<file path="src/rtl/dla_hld_ram_stitch_pkg.sv">
// Shared constants and elaboration-time helpers for the N-way depth stitch.
package dla_hld_ram_stitch_pkg;

  localparam int MAX_SECTIONS = 8;

  typedef int depth_arr_t [MAX_SECTIONS];

  function automatic int stitch_clog2_min1(input int v);
    return (v <= 1) ? 1 : $clog2(v);
  endfunction

  function automatic int stitch_total_depth(input depth_arr_t d, input int n);
    int t;
    t = 0;
    for (int s = 0; s < n; s++) t += d[s];
    return t;
  endfunction

  function automatic int stitch_base(input depth_arr_t d, input int s);
    int b;
    b = 0;
    for (int i = 0; i < s; i++) b += d[i];
    return b;
  endfunction

  function automatic int stitch_max_addr_width(input depth_arr_t d, input int n);
    int w;
    w = 1;
    for (int s = 0; s < n; s++)
      if (stitch_clog2_min1(d[s]) > w) w = stitch_clog2_min1(d[s]);
    return w;
  endfunction

  // One code beyond the last section index encodes "no section hit".
  function automatic int stitch_sel_width(input int n);
    return (n < 1) ? 1 : $clog2(n + 1);
  endfunction

endpackage

</file>
<file path="src/rtl/dla_hld_ram_stitch_port.sv">
// One logical RAM port: address decode into sections, latency-matched select/valid pipeline,
// readdata mux and sticky out-of-range flag.
module dla_hld_ram_stitch_port
  import dla_hld_ram_stitch_pkg::*;
#(
  parameter int         NUM_SECTIONS      = 4,
  parameter depth_arr_t SECTION_DEPTH     = '{512, 512, 512, 256, 0, 0, 0, 0},
  parameter int         WIDTH             = 32,
  parameter int         REGISTER_ADDRESS  = 1,
  parameter int         REGISTER_READDATA = 1,
  localparam int        DEPTH             = stitch_total_depth(SECTION_DEPTH, NUM_SECTIONS),
  localparam int        ADDR              = stitch_clog2_min1(DEPTH),
  localparam int        SEC_ADDR          = stitch_max_addr_width(SECTION_DEPTH, NUM_SECTIONS),
  localparam int        SEL_W             = stitch_sel_width(NUM_SECTIONS)
) (
  input  logic                             clock,
  input  logic                             reset,
  input  logic                             error_clear,
  input  logic [ADDR-1:0]                  address,
  input  logic                             read_enable,
  input  logic                             write,
  input  logic                             in_clock_en,
  input  logic                             out_clock_en,
  output logic [NUM_SECTIONS*SEC_ADDR-1:0] sec_address,
  output logic [NUM_SECTIONS-1:0]          sec_read_enable,
  output logic [NUM_SECTIONS-1:0]          sec_write,
  input  logic [NUM_SECTIONS*WIDTH-1:0]    sec_readdata,
  output logic [WIDTH-1:0]                 readdata,
  output logic                             readdata_valid,
  output logic                             oob_error
);

  logic [31:0]             addr_ext;
  logic [NUM_SECTIONS-1:0] hit;
  logic                    vld_p0, oob_p0;
  logic [SEL_W-1:0]        sel_p0;
  logic                    vld_p1, oob_p1;
  logic [SEL_W-1:0]        sel_p1;
  logic                    vld_p2, oob_p2;
  logic [SEL_W-1:0]        sel_p2;

  assign addr_ext = 32'(address);

  // Stage p0: combinational decode. An address below BASE wraps the offset far above any depth.
  for (genvar s = 0; s < NUM_SECTIONS; s++) begin : g_dec
    localparam int BASE = stitch_base(SECTION_DEPTH, s);
    logic [31:0] offset;
    assign offset = addr_ext - 32'(BASE);
    assign sec_address[s*SEC_ADDR +: SEC_ADDR] = SEC_ADDR'(offset);
    if (SECTION_DEPTH[s] == 0) begin : g_empty
      assign hit[s] = 1'b0;
    end else begin : g_live
      assign hit[s] = offset < 32'(SECTION_DEPTH[s]);
    end
    assign sec_write[s]       = write & hit[s];
    assign sec_read_enable[s] = read_enable & hit[s];
  end

  always_comb begin
    sel_p0 = SEL_W'(NUM_SECTIONS);
    for (int s = 0; s < NUM_SECTIONS; s++)
      if (hit[s]) sel_p0 = SEL_W'(s);
  end

  assign vld_p0 = read_enable;
  assign oob_p0 = addr_ext >= 32'(DEPTH);

  // Stage p1: mirrors the physical address register.
  if (REGISTER_ADDRESS != 0) begin : g_addr_reg
    always_ff @(posedge clock or posedge reset) begin
      if (reset) begin
        vld_p1 <= 1'b0;
        oob_p1 <= 1'b0;
        sel_p1 <= '0;
      end else if (in_clock_en) begin
        vld_p1 <= vld_p0;
        oob_p1 <= oob_p0;
        sel_p1 <= sel_p0;
      end
    end
  end else begin : g_addr_pass
    assign vld_p1 = vld_p0;
    assign oob_p1 = oob_p0;
    assign sel_p1 = sel_p0;
  end

  // Stage p2: mirrors the physical readdata register.
  if (REGISTER_READDATA != 0) begin : g_data_reg
    always_ff @(posedge clock or posedge reset) begin
      if (reset) begin
        vld_p2 <= 1'b0;
        oob_p2 <= 1'b0;
        sel_p2 <= '0;
      end else if (out_clock_en) begin
        vld_p2 <= vld_p1;
        oob_p2 <= oob_p1;
        sel_p2 <= sel_p1;
      end
    end
  end else begin : g_data_pass
    logic unused_out_clock_en;
    assign unused_out_clock_en = out_clock_en;
    assign vld_p2 = vld_p1;
    assign oob_p2 = oob_p1;
    assign sel_p2 = sel_p1;
  end

  always_comb begin
    readdata = '0;
    if (vld_p2 && !oob_p2)
      for (int s = 0; s < NUM_SECTIONS; s++)
        if (sel_p2 == SEL_W'(s)) readdata = sec_readdata[s*WIDTH +: WIDTH];
  end

  assign readdata_valid = vld_p2;

  // A new out-of-range access outranks a simultaneous clear.
  always_ff @(posedge clock or posedge reset) begin
    if (reset)
      oob_error <= 1'b0;
    else if (in_clock_en && (write || read_enable) && oob_p0)
      oob_error <= 1'b1;
    else if (error_clear)
      oob_error <= 1'b0;
  end

endmodule

</file>
<file path="src/rtl/dla_hld_ram_generic_n_way_depth_stitch.sv">
// Logical true-dual-port RAM stitched in depth from NUM_SECTIONS physical sections of arbitrary depth.
// SECTION_DEPTH entries at index >= NUM_SECTIONS are ignored.
module dla_hld_ram_generic_n_way_depth_stitch
  import dla_hld_ram_stitch_pkg::*;
#(
  parameter int         NUM_SECTIONS        = 4,
  parameter depth_arr_t SECTION_DEPTH       = '{512, 512, 512, 256, 0, 0, 0, 0},
  parameter int         WIDTH               = 32,
  parameter int         REGISTER_A_ADDRESS  = 1,
  parameter int         REGISTER_B_ADDRESS  = 1,
  parameter int         REGISTER_A_READDATA = 1,
  parameter int         REGISTER_B_READDATA = 1,
  localparam int        DEPTH               = stitch_total_depth(SECTION_DEPTH, NUM_SECTIONS),
  localparam int        ADDR                = stitch_clog2_min1(DEPTH),
  localparam int        SEC_ADDR            = stitch_max_addr_width(SECTION_DEPTH, NUM_SECTIONS)
) (
  input  logic                             clock,
  input  logic                             reset,
  input  logic                             error_clear,
  input  logic [ADDR-1:0]                  a_address,
  input  logic                             a_read_enable,
  input  logic                             a_write,
  input  logic                             a_in_clock_en,
  input  logic                             a_out_clock_en,
  output logic [NUM_SECTIONS*SEC_ADDR-1:0] sec_a_address,
  output logic [NUM_SECTIONS-1:0]          sec_a_read_enable,
  output logic [NUM_SECTIONS-1:0]          sec_a_write,
  input  logic [NUM_SECTIONS*WIDTH-1:0]    sec_a_readdata,
  output logic [WIDTH-1:0]                 a_readdata,
  output logic                             a_readdata_valid,
  output logic                             a_oob_error,
  input  logic [ADDR-1:0]                  b_address,
  input  logic                             b_read_enable,
  input  logic                             b_write,
  input  logic                             b_in_clock_en,
  input  logic                             b_out_clock_en,
  output logic [NUM_SECTIONS*SEC_ADDR-1:0] sec_b_address,
  output logic [NUM_SECTIONS-1:0]          sec_b_read_enable,
  output logic [NUM_SECTIONS-1:0]          sec_b_write,
  input  logic [NUM_SECTIONS*WIDTH-1:0]    sec_b_readdata,
  output logic [WIDTH-1:0]                 b_readdata,
  output logic                             b_readdata_valid,
  output logic                             b_oob_error
);

  dla_hld_ram_stitch_port #(
    .NUM_SECTIONS      (NUM_SECTIONS),
    .SECTION_DEPTH     (SECTION_DEPTH),
    .WIDTH             (WIDTH),
    .REGISTER_ADDRESS  (REGISTER_A_ADDRESS),
    .REGISTER_READDATA (REGISTER_A_READDATA)
  ) u_port_a (
    .clock           (clock),
    .reset           (reset),
    .error_clear     (error_clear),
    .address         (a_address),
    .read_enable     (a_read_enable),
    .write           (a_write),
    .in_clock_en     (a_in_clock_en),
    .out_clock_en    (a_out_clock_en),
    .sec_address     (sec_a_address),
    .sec_read_enable (sec_a_read_enable),
    .sec_write       (sec_a_write),
    .sec_readdata    (sec_a_readdata),
    .readdata        (a_readdata),
    .readdata_valid  (a_readdata_valid),
    .oob_error       (a_oob_error)
  );

  dla_hld_ram_stitch_port #(
    .NUM_SECTIONS      (NUM_SECTIONS),
    .SECTION_DEPTH     (SECTION_DEPTH),
    .WIDTH             (WIDTH),
    .REGISTER_ADDRESS  (REGISTER_B_ADDRESS),
    .REGISTER_READDATA (REGISTER_B_READDATA)
  ) u_port_b (
    .clock           (clock),
    .reset           (reset),
    .error_clear     (error_clear),
    .address         (b_address),
    .read_enable     (b_read_enable),
    .write           (b_write),
    .in_clock_en     (b_in_clock_en),
    .out_clock_en    (b_out_clock_en),
    .sec_address     (sec_b_address),
    .sec_read_enable (sec_b_read_enable),
    .sec_write       (sec_b_write),
    .sec_readdata    (sec_b_readdata),
    .readdata        (b_readdata),
    .readdata_valid  (b_readdata_valid),
    .oob_error       (b_oob_error)
  );

endmodule

</file>
<file path="config.mk">
export PLATFORM = ihp-sg13g2
export DESIGN_NAME = dla_hld_ram_generic_n_way_depth_stitch
export DESIGN_NICKNAME = d
export VERILOG_FILES = /design/src/rtl/dla_hld_ram_stitch_pkg.sv /design/src/rtl/dla_hld_ram_stitch_port.sv /design/src/rtl/dla_hld_ram_generic_n_way_depth_stitch.sv
export SDC_FILE = /design/constraint.sdc
export NUM_CORES = 1
export LEC_CHECK = 0
export BUFFER_PORTS_ARGS = -buffer_cell sg13g2_buf_2
export CORE_MARGIN = 17
export CORE_UTILIZATION = 33
export CTS_CLUSTER_DIAMETER = 200
export CTS_CLUSTER_SIZE = 5
export DETAILED_ROUTE_END_ITERATION = 10
export GPL_TIMING_DRIVEN = 0
export PLACE_DENSITY = 0.86
export SYNTH_ARGS = -nofsm -noshare
export SYNTH_HDL_FRONTEND = slang
export SYNTH_SLANG_ARGS = --single-unit
</file>
<file path="constraint.sdc">
create_clock -name clock -period 0.9 [get_ports clock]
set_clock_uncertainty 0.1 [all_clocks]
set_input_delay 0.225 -clock clock [delete_from_list [all_inputs] [get_ports clock]]
set_output_delay 0.225 -clock clock [all_outputs]
set_load 0.02 [all_outputs]
</file>
; Yosys cells after proc, flatten, opt, wreduce, memory -nomap -nowiden
; Index checks and enable logic that the tools add are counted.
[totals]
register_bits = 22
latch_bits = 0
ramBits = 0
rom_bits = 0
input_bits = 289
out_inout_bits = 156
elab_cells = 87
n_memories = 0
[op_classes]
add_sub_neg = 6
n_mul = 0
n_div = 0
magnitude_cmp = 10
eq_ne = 6
n_shift = 0
mux = 21
bitwise = 16
reduce_logical = 14
[op_table]
columns = op, n
row1 = $mux W32, 10
row2 = $lt A32 B10 Y1 const B, 4
row3 = $lt A32 B9 Y1 const B, 2
row4 = $sub A11 B11 Y12 const B, 4
row5 = $mux W3, 8
row6 = $sub A11 B10 Y12 const B, 2
row7 = $ge A11 B11 Y1 const B, 2
row8 = $lt A11 B10 Y1 const B, 2
row9 = $and A1 B1 Y1, 16
row10 = $eq A3 B2 Y1 const B, 4
row11 = $eq A3 B1 Y1 const B, 2
row12 = $logic_and A1 B1 Y1, 6
row13 = $logic_not A3 Y1, 2
row14 = $reduce_bool A2 Y1, 2
row15 = $mux W1, 3
row16 = $logic_not A1 Y1, 2
row17 = $logic_or A1 B1 Y1, 2

; Depth between registers and ports, before layout
; Gate-level depths: netlist of the first run.
[depth]
depth_word = 6
ltp_mapped = 6
ltp_nobuf = 3

; Cells and area by module
; From an unflattened synthesis of the first run, not the netlist that was laid out.
[unflattened]
hier_cells = 310
hier_area_um2 = 5635.5
[modules_own_cells]
columns = module, n_inst, cells_per_inst, area_per_inst_um2, seq_area_each_um2
row1 = dla_hld_ram_stitch_port, 2, 155, 2817.8, 440.9

; Worst setup path before layout of the first run
; OpenSTA, ideal clock, no wires.
[synth_timing]
path_type = reg2out
startpoint = register u_port_a.sel_p2[1]
endpoint = output port a_readdata[1]
arrival_ns = 0.790
t_required_ns = 0.575
path_slack_ns = -0.215
path_stages_with_launch = 7
n_path_buf = 3
path_cell_list = dfrbpq_1 -> buf_16 -> nor2b_2 -> buf_8 -> buf_16 -> a22oi_1 -> a21oi_1
[synth_between]
elab_chain_cells = 6
word_cells_on_any_way = 9
cone_classes = eq/ne: 3 / mux: 5 / reduce/logical: 1
[synth_rtl]
columns = element, line_no
row1 = from (decl), dla_hld_ram_stitch_port.sv:40  ; logic [SEL_W-1:0] sel_p2;
row2 = from (signal assigned), dla_hld_ram_stitch_port.sv:97  ; sel_p2 <= sel_p1;
row3 = $logic_not A3 Y1, dla_hld_ram_stitch_port.sv:112  ; if (sel_p2 == SEL_W'(s)) readdata = sec_readdata[s*WIDTH +: WIDTH];
row4 = $mux W32 (3 in series), dla_hld_ram_stitch_port.sv:112
row5 = $mux W32 (*), dla_hld_ram_stitch_port.sv:112
row6 = $mux W32 (*), dla_hld_ram_stitch_port.sv:110  ; if (vld_p2 && !oob_p2)
row7 = to (decl), dla_hld_ram_generic_n_way_depth_stitch.sv:29  ; output logic [WIDTH-1:0] a_readdata,
; Mark *: on every way between the ends. The rest lies on a longest branch, timed or not.

; Final worst setup path of the first run
[layout_timing]
startpoint = register u_port_a.sel_p2[1]
endpoint = output port a_readdata[25]
; The elaborated chain is that of the path after synthesis.

==> flow_metrics.py, run 1 <==
metrics = {
    "placed_design": {
        "port_buffers": 424,
        "dp_hpwl_um": 24700,
        "gp_congestion": 0.604,
    },
    "detailed_routing": {
        "drc_errors": 0,
        "vias": 4934,
        "wl_um": 31200,
        "drt-initial-drc-count": 337,
        "wl_per_cell_um": 35.5,
        "firstDrtPassIters": 4,
        "antenna_left": 0,
        "via_per_inst": 5.61,
    },
    "logic_synthesis": {
        "synth_seq_cells": 18,
        "syn_avg_cell_area_um2": 14.8,
        "synth_cell_types": 23,
        "synth_area_mm2": 0.00575,
        "syn-num-nets": 678,
        "netlist_instances": 389,
        "ys_seq_area_share_pct": 15.3,
        "ys.warnings.count": 1,
    },
    "clocking": {
        "cts_tree": "built",
        "clkLatencyLatePin_ns": 0.18,
        "clk_pin_slew_ns": 0.04,
        "htreeDepth": 2,
        "clock_sinks": 18,
        "cts_root_buffer": "buf_4",
        "clock_path_buffers": 2,
        "cts_buffers": 5,
    },
    "critical_path": {
        "worstSetupStartpointType": "flop",
        "cp_num_buf_inv": 5,
        "critPathTopFamily": "buffers and inverters",
        "worst_ep_required_time_ns": 0.57,
        "crit_path_frequent_cell": "buf_16",
        "slowest_stage": "dfrbpq_2",
        "critical_path.max_stage_delay_ns": 0.20,
        "critical_path.cell_chain": "buf_16 -> nor2b_2 -> buf_8 -> buf_16 -> buf_16 -> a22oi_1 -> a21oi_2 -> buf_8",
        "critPathKind": "flop to output port",
        "end_kind": "output port",
        "critPathArrivalTime_ns": 1.12,
        "path_max_fanout": 8,
    },
    "power_and_ir_drop": {
        "peakVddDrop_v": 0.0125,
        "p_per_area_mw_per_mm2": 523,
        "p_total_mw": 6.65,
        "leakage_nw": 458,
    },
    "global_route": {
        "antenna_found_initial": 0,
        "grt_pass1_wl_um": 43500,
        "overflow": 0,
        "grt_pass1_vias": 4855,
        "grt_max_degree": 9,
        "grtUsageTotal_pct": 14.3,
    },
    "finish": {
        "layout.nets": 1168,
        "num_antenna_cells": 0,
        "syn_to_final_growth_pct": 121,
        "multiInputGateArea_mm2": 0.00393,
        "drive_gt1_share_pct": 66.9,
        "fill_cells": 659,
        "seq_area_um2": 891,
    },
    "timing": {
        "period_needed_ns": 1.45,
        "drv_slew": 0,
        "whs_ns": 0.140,
        "max_freq_ghz": 0.691,
        "grt_setup_unrepaired": "true",
        "relSlewSlack_pct": 91.0,
        "fanout_violations": 0,
        "fin_crit_sh_pct": 161,
        "finalSetupViolations": 76,
        "hold_viol_final": 0,
        "finalWorstSetupSlack_ns": -0.546,
        "worst_slew_pin_slew_ns": 0.225,
    },
    "floorplan": {
        "die-area_mm2": 0.0276,
        "initial_core_util_pct": 34.0,
        "rows": 34,
        "nWellTaps": 0,
        "die_w_um": 166,
        "io_pins": 445,
        "core_mm2": 0.0169,
        "dieHeight_um": 166,
    },
    "job": {
        "cap_viol_max_count": 0,
    },
    "hold_path": {
        "hold_class": "primary input to flop",
    },
    "outcome": {
        "status": "finished with violations",
        "violations": "setup timing",
    },
}
-- metrics by stage --
stage                     area [um2]  TNS [ns]  worst slack, ns  cells  util [%]
final                          12700    -30.34           -0.546    879      75.3
after global routing           12700    -34.47           -0.610    879      75.3
after CTS                      12400    -30.22           -0.523    872      73.1
after detailed placement       10200    -34.41           -0.678    844      60.2
after global placement          9950    -18.10           -0.318    813      58.9
after floorplan                 6110     -7.74           -0.147    389         -
-- layout make-up --
cell class              instances  area share, %
repair buffers                483           49.8
multi-input cells             253           30.9
plain buffers                 110           11.1
flip-flops and latches         18           7.00
clock buffers                   5          0.571
inverters                       8          0.556
clock inverters                 2         0.0856
-- power by group --
part           switching, mW  internal, mW
combinational           1.95          3.10
sequential            0.0366          1.18
clock                  0.170         0.210
total                   2.15          4.49
-- cell usage in the layout (no fill, tap or decap), types with 3 or more instances in the layout --
cell type,n
nor2b_2,6
inv_1,7
a22oi_1,33
buf_2,351
dfrbpq_2,5
mux4_1,31
buf_4,22
buf_8,106
nand2_1,3
o21ai_1,40
dfrbpq_1,13
buf_1,94
buf_16,25
and2_2,33
a21oi_2,33
nor2_1,3
mux2_1,44
and2_1,12
-- path summary, 6_finish.rpt --
kind                                           startpoint  slack, ns                              to  depth (start not counted)
setup / recovery           u_port_a.sel_p2[1]$_DFFE_PP0P_      -0.55                  a_readdata[25]                          8
setup reg to reg           u_port_a.sel_p2[1]$_DFFE_PP0P_       0.04  u_port_a.sel_p2[1]$_DFFE_PP0P_                          5
hold reg to reg            u_port_b.sel_p1[0]$_DFFE_PP0P_       0.20  u_port_b.sel_p1[0]$_DFFE_PP0P_                          2
max in group asynchronous                           reset       0.13  u_port_a.sel_p2[1]$_DFFE_PP0P_                          4
min in group asynchronous                           reset       0.29  u_port_a.sel_p1[2]$_DFFE_PP0P_                          3
hold / removal                                error_clear       0.14  u_port_a.oob_error$_DFFE_PP0P_                          3
-- cells in the mapped netlist, drive strengths merged --
library cell	count	area [um2]
nand2b	2	18.1
nor2	5	36.3
mux4	31	1180
a21oi	35	318
nand2	4	29.0
nand3	2	18.1
dfrbpq	18	882
and3	2	25.4
nor3	1	9.07
nor2b	7	67.1
inv	8	45.4
o21ai	40	363
buf	110	1170
and2	45	408
mux2	44	798
a22oi	33	358
nand4	2	21.8
-- cell families (layout without fill, tap and decap cells) --
| logic type | after synthesis | count (layout) | synth area share [%] |
|---|---|---|---|
| flip-flops | 18 | 18 | 15.3 |
| AO/OA/AOI/OAI | 108 | 108 | 18.1 |
| multiplexers | 75 | 75 | 34.4 |
| buffers and inverters | 118 | 608 | 21.2 |
| AND/OR/NAND/NOR | 70 | 70 | 11.0 |
-- layer usage --
| metal | GRT usage (%) | wire length (um) |
|---|---|---|
| Metal5 | 0 | 0 |
| Metal4 | 0.246 | 1450 |
| Metal3 | 19.7 | 12000 |
| Metal2 | 39.7 | 17800 |
-- worst register-to-register path, stage by stage, from the launching register on --
cell	delay, ns
dfrbpq_2	0.20
buf_16	0.08
inv_2	0.07
buf_4	0.12
buf_4	0.11
o21ai_1	0.06
-- state kept, by name, summed over array words and instances (netlist names) --
name and cells:
u_port_a.oob_error 1, u_port_a.readdata_valid 1, u_port_a.sel_p1 3, u_port_a.sel_p2 3, u_port_a.vld_p1 1, u_port_b.oob_error 1
u_port_b.readdata_valid 1, u_port_b.sel_p1 3, u_port_b.sel_p2 3, u_port_b.vld_p1 1
-- repair_timing --
action / 4_1_cts / 5_1_grt
gates cloned: 0 / 0
setup endpoints to repair: 84 / 82
pin swaps: 65 / 25
resized for setup: 199 / 36
setup buffers: 21 / 10
hold buffers: 0 / 0
Power figures use the tool's default switching activity.
==> run 2, diff against run 1 <==
- GPL_TIMING_DRIVEN: 0 -> 1
- TNS_END_PERCENT: default -> 30
==> run 2 against run 1 <==
Fmax increased by 2.8%. Largest power group unchanged. Largest cell class unchanged. Non-clock buffer count decreased by 134. Clock-buffer cell count unchanged. Sequential power about the same. Worst setup slack improved by 0.039 ns. Global-route usage decreased by 2.7 points. Clock power increased by 2%. The flow still finishes with violations (setup timing).
==> flow_metrics.py, run 2 (synthesized netlist as in run 1, its figures left out) <==
metrics = {
    "outcome": {
        "status": "finished with violations",
        "violations": "setup timing",
    },
    "clocking": {
        "holdBufCountCts": 0,
        "clock_sinks": 18,
        "cts_buffers": 5,
        "clkLatencyLatePin_ns": 0.18,
        "cts_root_buffer": "buf_4",
        "clock_path_buffers": 2,
        "htreeDepth": 2,
        "clk_pin_slew_ns": 0.04,
        "cts_tree": "built",
    },
    "job": {
        "cap_viol_max_count": 0,
    },
    "critical_path": {
        "cp_num_buf_inv": 3,
        "critPathArrivalTime_ns": 1.08,
        "critical_path.cell_chain": "nor2b_2 -> buf_8 -> buf_8 -> a22oi_1 -> a21oi_2 -> buf_8",
        "crit_path_frequent_cell": "buf_8",
        "reg2regPathDepth": 4,
        "r2r-end": "u_port_a.sel_p2[1]$_DFFE_PP0P_",
        "end_kind": "output port",
        "critPathTopFamily": "buffers and inverters",
        "path_max_fanout": 7,
        "critPathKind": "flop to output port",
        "r2r_start": "u_port_a.sel_p2[1]$_DFFE_PP0P_",
        "slowest_stage": "dfrbpq_2",
        "worst_ep_required_time_ns": 0.57,
        "worstSetupStartpointType": "flop",
        "critical_path.max_stage_delay_ns": 0.23,
        "r2r_setup_slack_ns": 0.06,
    },
    "global_route": {
        "overflow": 0,
        "grt_pass1_wl_um": 35900,
        "grt_pass1_vias": 4415,
        "antenna_found_initial": 0,
        "grt_max_degree": 9,
        "grtUsageTotal_pct": 11.6,
    },
    "finish": {
        "layout.nets": 1034,
        "design_area_mm2": 0.0102,
        "layout_commonest_cell": "buf_2",
        "num_antenna_cells": 0,
        "syn_to_final_growth_pct": 77.5,
        "mostFrequentLayoutCells": "buf_2 (344), buf_8 (69), mux2_1 (44), and2_1 (44), o21ai_1 (40)",
        "fill_cells": 848,
        "drive_gt1_share_pct": 64.2,
    },
    "timing": {
        "max_freq_ghz": 0.711,
        "fin_crit_sh_pct": 156,
        "finalSetupViolations": 80,
        "grt_setup_unrepaired": "true",
        "hold_viol_final": 0,
        "relSlewSlack_pct": 92.7,
        "period_needed_ns": 1.41,
        "finalWorstSetupSlack_ns": -0.507,
        "drv_slew": 0,
        "whs_ns": 0.127,
        "worst_slew_pin_slew_ns": 0.182,
        "tns_ns": -27.86,
        "fanout_violations": 0,
    },
    "floorplan": {
        "die-area_mm2": 0.0276,
        "dieHeight_um": 166,
        "core_mm2": 0.0169,
        "io_pins": 445,
        "initial_core_util_pct": 34.0,
        "die_w_um": 166,
        "nWellTaps": 0,
        "rows": 34,
    },
    "detailed_routing": {
        "wl_metal3_um": 10500,
        "via_per_inst": 5.71,
        "wl_per_cell_um": 34.1,
        "wl_um": 25400,
        "metal2_length_um": 14100,
        "antenna_left": 0,
        "wl_metal4_um": 784,
        "drc_errors": 0,
        "vias": 4252,
        "drt-initial-drc-count": 256,
        "firstDrtPassIters": 4,
    },
    "hold_path": {
        "whs_path_depth": 2,
        "hold_class": "primary input to flop",
        "hp-start": "a_in_clock_en",
        "hold_path_end": "u_port_a.sel_p1[2]$_DFFE_PP0P_",
    },
    "placed_design": {
        "port_buffers": 364,
        "dp_hpwl_um": 22000,
        "place_ws_ns": -0.329,
        "place_area_mm2": 0.00928,
        "gp_congestion": 0.613,
    },
    "power_and_ir_drop": {
        "p_per_area_mw_per_mm2": 538,
        "leakage_nw": 543,
        "p_total_mw": 5.49,
        "peakVddDrop_v": 0.00697,
    },
}
[run 2: cell type report]
class	instances	area, um2	area share (%)
Clock inverter	2	10.9	0.107
Multi-Input combinational cell	253	3850	37.7
Clock buffer	5	72.6	0.711
Inverter	8	45.4	0.444
Timing Repair Buffer	459	5340	52.3
Sequential cell	18	889	8.71
[run 2: power breakdown]
part           switching (mW)  internal [mW]  total, mW
registers              0.0407           1.18       1.22
clock network           0.178          0.210      0.389
logic                    1.59           2.30       3.88
total                    1.80           3.69       5.49
[run 2: layer usage]
layer	up-vias	GRT usage [%]	part of all wire, %
Metal1	2106	-	-
Metal2	2008	30.3	56
Metal3	138	17.5	41
Metal4	0	0.181	3.1
Metal5	-	0	0
[run 2: through the flow]
stage / cells / utilization, %
after floorplan: 389 / -
after global placement: 734 / 54.9
after detailed placement: 735 / 54.9
after CTS: 745 / 58.8
after global routing: 745 / 60.4
final: 745 / 60.4
[run 2: repair_timing]
item,CTS,global route
pin swaps,19,14
setup endpoints to repair,80,82
setup buffers,3,1
resized for setup,49,29
[run 2: how the worst max path moves through the flow]
stage | startpoint | endpoint | slack [ns] | cells past startpoint
global placement | u_port_a.sel_p2[1]$_DFFE_PP0P_ | a_readdata[5] | -0.26 | 5
finish | u_port_a.sel_p2[1]$_DFFE_PP0P_ | a_readdata[5] | -0.51 | 6
global route | u_port_a.sel_p2[1]$_DFFE_PP0P_ | a_readdata[5] | -0.56 | 6
floorplan | u_port_a.sel_p2[1]$_DFFE_PP0P_ | a_readdata[1] | -0.15 | 6
detailed placement | u_port_a.sel_p2[0]$_DFFE_PP0P_ | a_readdata[5] | -0.33 | 6
CTS | u_port_a.sel_p2[1]$_DFFE_PP0P_ | a_readdata[2] | -0.47 | 6
[run 2: worst reg2reg max path: stages (launching register included)]
cell and delay [ns]:
dfrbpq_2 0.23, buf_1 0.09, inv_2 0.06, buf_2 0.13, o21ai_1 0.09
==> run 3, diff against run 2 <==
- SKIP_LAST_GASP: default -> 1
==> run 3 against run 2 <==
The run still ends with setup timing unresolved. Design area shrank 4.4%. Clock power is essentially flat. First-iteration DRC count grew 4.3%. Fmax grew 1.5%. Hold slack is essentially flat. Sequential share of layout area grew 0.34 points. Utilization shrank 2.7 points. Worst setup slack gained 0.021 ns.
==> flow_metrics.py, run 3 (synthesized netlist as in run 1, its figures left out) <==
metrics = {
    "timing": {
        "hold_viol_final": 0,
        "fin_crit_sh_pct": 154,
        "relSlewSlack_pct": 93.2,
        "drv_slew": 0,
        "worst_slew_pin_slew_ns": 0.171,
        "finalWorstSetupSlack_ns": -0.486,
        "period_needed_ns": 1.39,
        "fanout_violations": 0,
        "max_freq_ghz": 0.721,
        "grt_setup_unrepaired": "true",
        "whs_ns": 0.127,
        "finalSetupViolations": 80,
    },
    "global_route": {
        "grt_max_degree": 9,
        "overflow": 0,
        "grt_pass1_vias": 4371,
        "antenna_found_initial": 0,
        "grt_pass1_wl_um": 35200,
        "grtUsageTotal_pct": 11.3,
    },
    "detailed_routing": {
        "wl_metal3_um": 10300,
        "drc_errors": 0,
        "vias": 4278,
        "antenna_left": 0,
        "drt-initial-drc-count": 267,
        "wl_metal4_um": 1040,
        "firstDrtPassIters": 4,
        "wl_um": 25000,
        "metal2_length_um": 13600,
        "top_layer": "Metal5",
        "via_per_inst": 5.74,
        "wl_per_cell_um": 33.6,
    },
    "placed_design": {
        "dpl.cell_count": 735,
        "place_ws_ns": -0.329,
        "dp_hpwl_um": 22000,
        "gp_congestion": 0.613,
        "port_buffers": 364,
    },
    "clocking": {
        "clk_pin_slew_ns": 0.04,
        "cts_tree": "built",
        "clock_path_buffers": 2,
        "cts_buffers": 5,
        "clock_sinks": 18,
        "htreeDepth": 2,
        "holdBufCountCts": 0,
        "cts_root_buffer": "buf_4",
        "clkLatencyLatePin_ns": 0.18,
    },
    "power_and_ir_drop": {
        "swShare_pct": 33.7,
        "leakage_nw": 552,
        "pwr-share-comb_pct": 69.2,
        "clock_power_share_pct": 7.5,
        "p_per_area_mw_per_mm2": 532,
        "peakVddDrop_v": 0.0113,
        "pwr-share-seq_pct": 23.3,
        "power.internal_mw": 3.44,
        "p_total_mw": 5.19,
        "switchingPower_mw": 1.75,
    },
    "critical_path": {
        "worst_ep_required_time_ns": 0.57,
        "worstSetupStartpointType": "flop",
        "end_kind": "output port",
        "critPathArrivalTime_ns": 1.06,
        "critPathKind": "flop to output port",
        "path_max_fanout": 7,
    },
    "finish": {
        "fill_cells": 896,
        "mostFrequentLayoutCells": "buf_2 (362), buf_8 (52), and2_1 (45), mux2_1 (44), o21ai_1 (40)",
        "fin_util_pct": 57.8,
        "num_antenna_cells": 0,
        "drive_gt1_share_pct": 61.9,
        "layout_commonest_cell": "buf_2",
        "layout.nets": 1034,
        "syn_to_final_growth_pct": 69.7,
        "final-instance-count-excl-fill": 745,
    },
    "hold_path": {
        "hold_class": "primary input to flop",
    },
    "floorplan": {
        "nWellTaps": 0,
        "core_mm2": 0.0169,
        "io_pins": 445,
        "rows": 34,
        "die_w_um": 166,
        "dieHeight_um": 166,
        "die-area_mm2": 0.0276,
        "initial_core_util_pct": 34.0,
    },
    "outcome": {
        "status": "finished with violations",
        "violations": "setup timing",
    },
    "job": {
        "cap_viol_max_count": 0,
    },
}
-- run 3: changes by cell type in the layout (fill, tap and decap cells not counted), moves of 4 or more --
cell and delta:
buf_2 +18, buf_16 -4, nor2b_2 -5, nor2b_1 +5, buf_8 -17, buf_1 +4
-- run 3: cell type report --
type | instances | area, um2 | share of cell area [%]
Clock buffer | 5 | 72.6 | 0.743
Multi-Input combinational cell | 253 | 3820 | 39.1
Clock inverter | 2 | 10.9 | 0.112
Inverter | 8 | 45.4 | 0.465
Timing Repair Buffer | 459 | 4930 | 50.5
Sequential cell | 18 | 884 | 9.05
-- run 3: layer usage --
metal | track usage (%) | vias to the layer above
Metal4 | 0.181 | 2
Metal5 | 0 | -
Metal3 | 17.3 | 150
Metal2 | 29.5 | 2017
Metal1 | - | 2109
-- run 3: worst paths after layout --
kind                                           startpoint                                  end  slack, ns  depth (start not counted)
max                        u_port_a.sel_p2[1]$_DFFE_PP0P_                        a_readdata[9]      -0.49                          6
min in group asynchronous                           reset       u_port_b.oob_error$_DFFE_PP0P_       0.20                          2
min reg2reg                u_port_a.oob_error$_DFFE_PP0P_       u_port_a.oob_error$_DFFE_PP0P_       0.19                          2
max reg2reg                u_port_a.sel_p2[1]$_DFFE_PP0P_       u_port_a.sel_p2[1]$_DFFE_PP0P_       0.06                          4
min                                         a_in_clock_en       u_port_a.sel_p1[2]$_DFFE_PP0P_       0.13                          2
max in group asynchronous                           reset  u_port_a.readdata_valid$_DFFE_PP0P_       0.34                          3
-- run 3: per-stage QoR --
| step | instance area, um2 | setup TNS, ns |
|---|---|---|
| after floorplan | 5920 | -8.62 |
| after global placement | 9280 | -14.68 |
| after detailed placement | 9280 | -15.76 |
| after CTS | 9670 | -28.59 |
| after global routing | 9760 | -33.67 |
| final | 9760 | -28.47 |
-- run 3: critical path, cell delays in order (launching register included) --
cell	delay, ns
dfrbpq_2	0.24
nor2b_2	0.16
buf_8	0.12
buf_2	0.10
a22oi_1	0.08
a21oi_2	0.09
buf_8	0.10
-- run 3: what timing repair did --
item / in CTS / in global routing
cloned: 0 / 0
resized for setup: 25 / 6
endpoints found under the setup margin: 80 / 82
setup buffers: 3 / 0
pin swaps: 15 / 8
-- run 3: power groups by stage --
stage / registers, mW / logic (mW) / clock network (mW)
6_report: 1.21 / 3.59 / 0.388
5_1_grt: 1.22 / 3.79 / 0.436
4_1_cts: 1.21 / 3.50 / 0.399
3_5_place_dp: 1.22 / 3.26 / 0
3_3_place_gp: 1.22 / 3.19 / 0
2_1_floorplan: 1.22 / 2.07 / 0
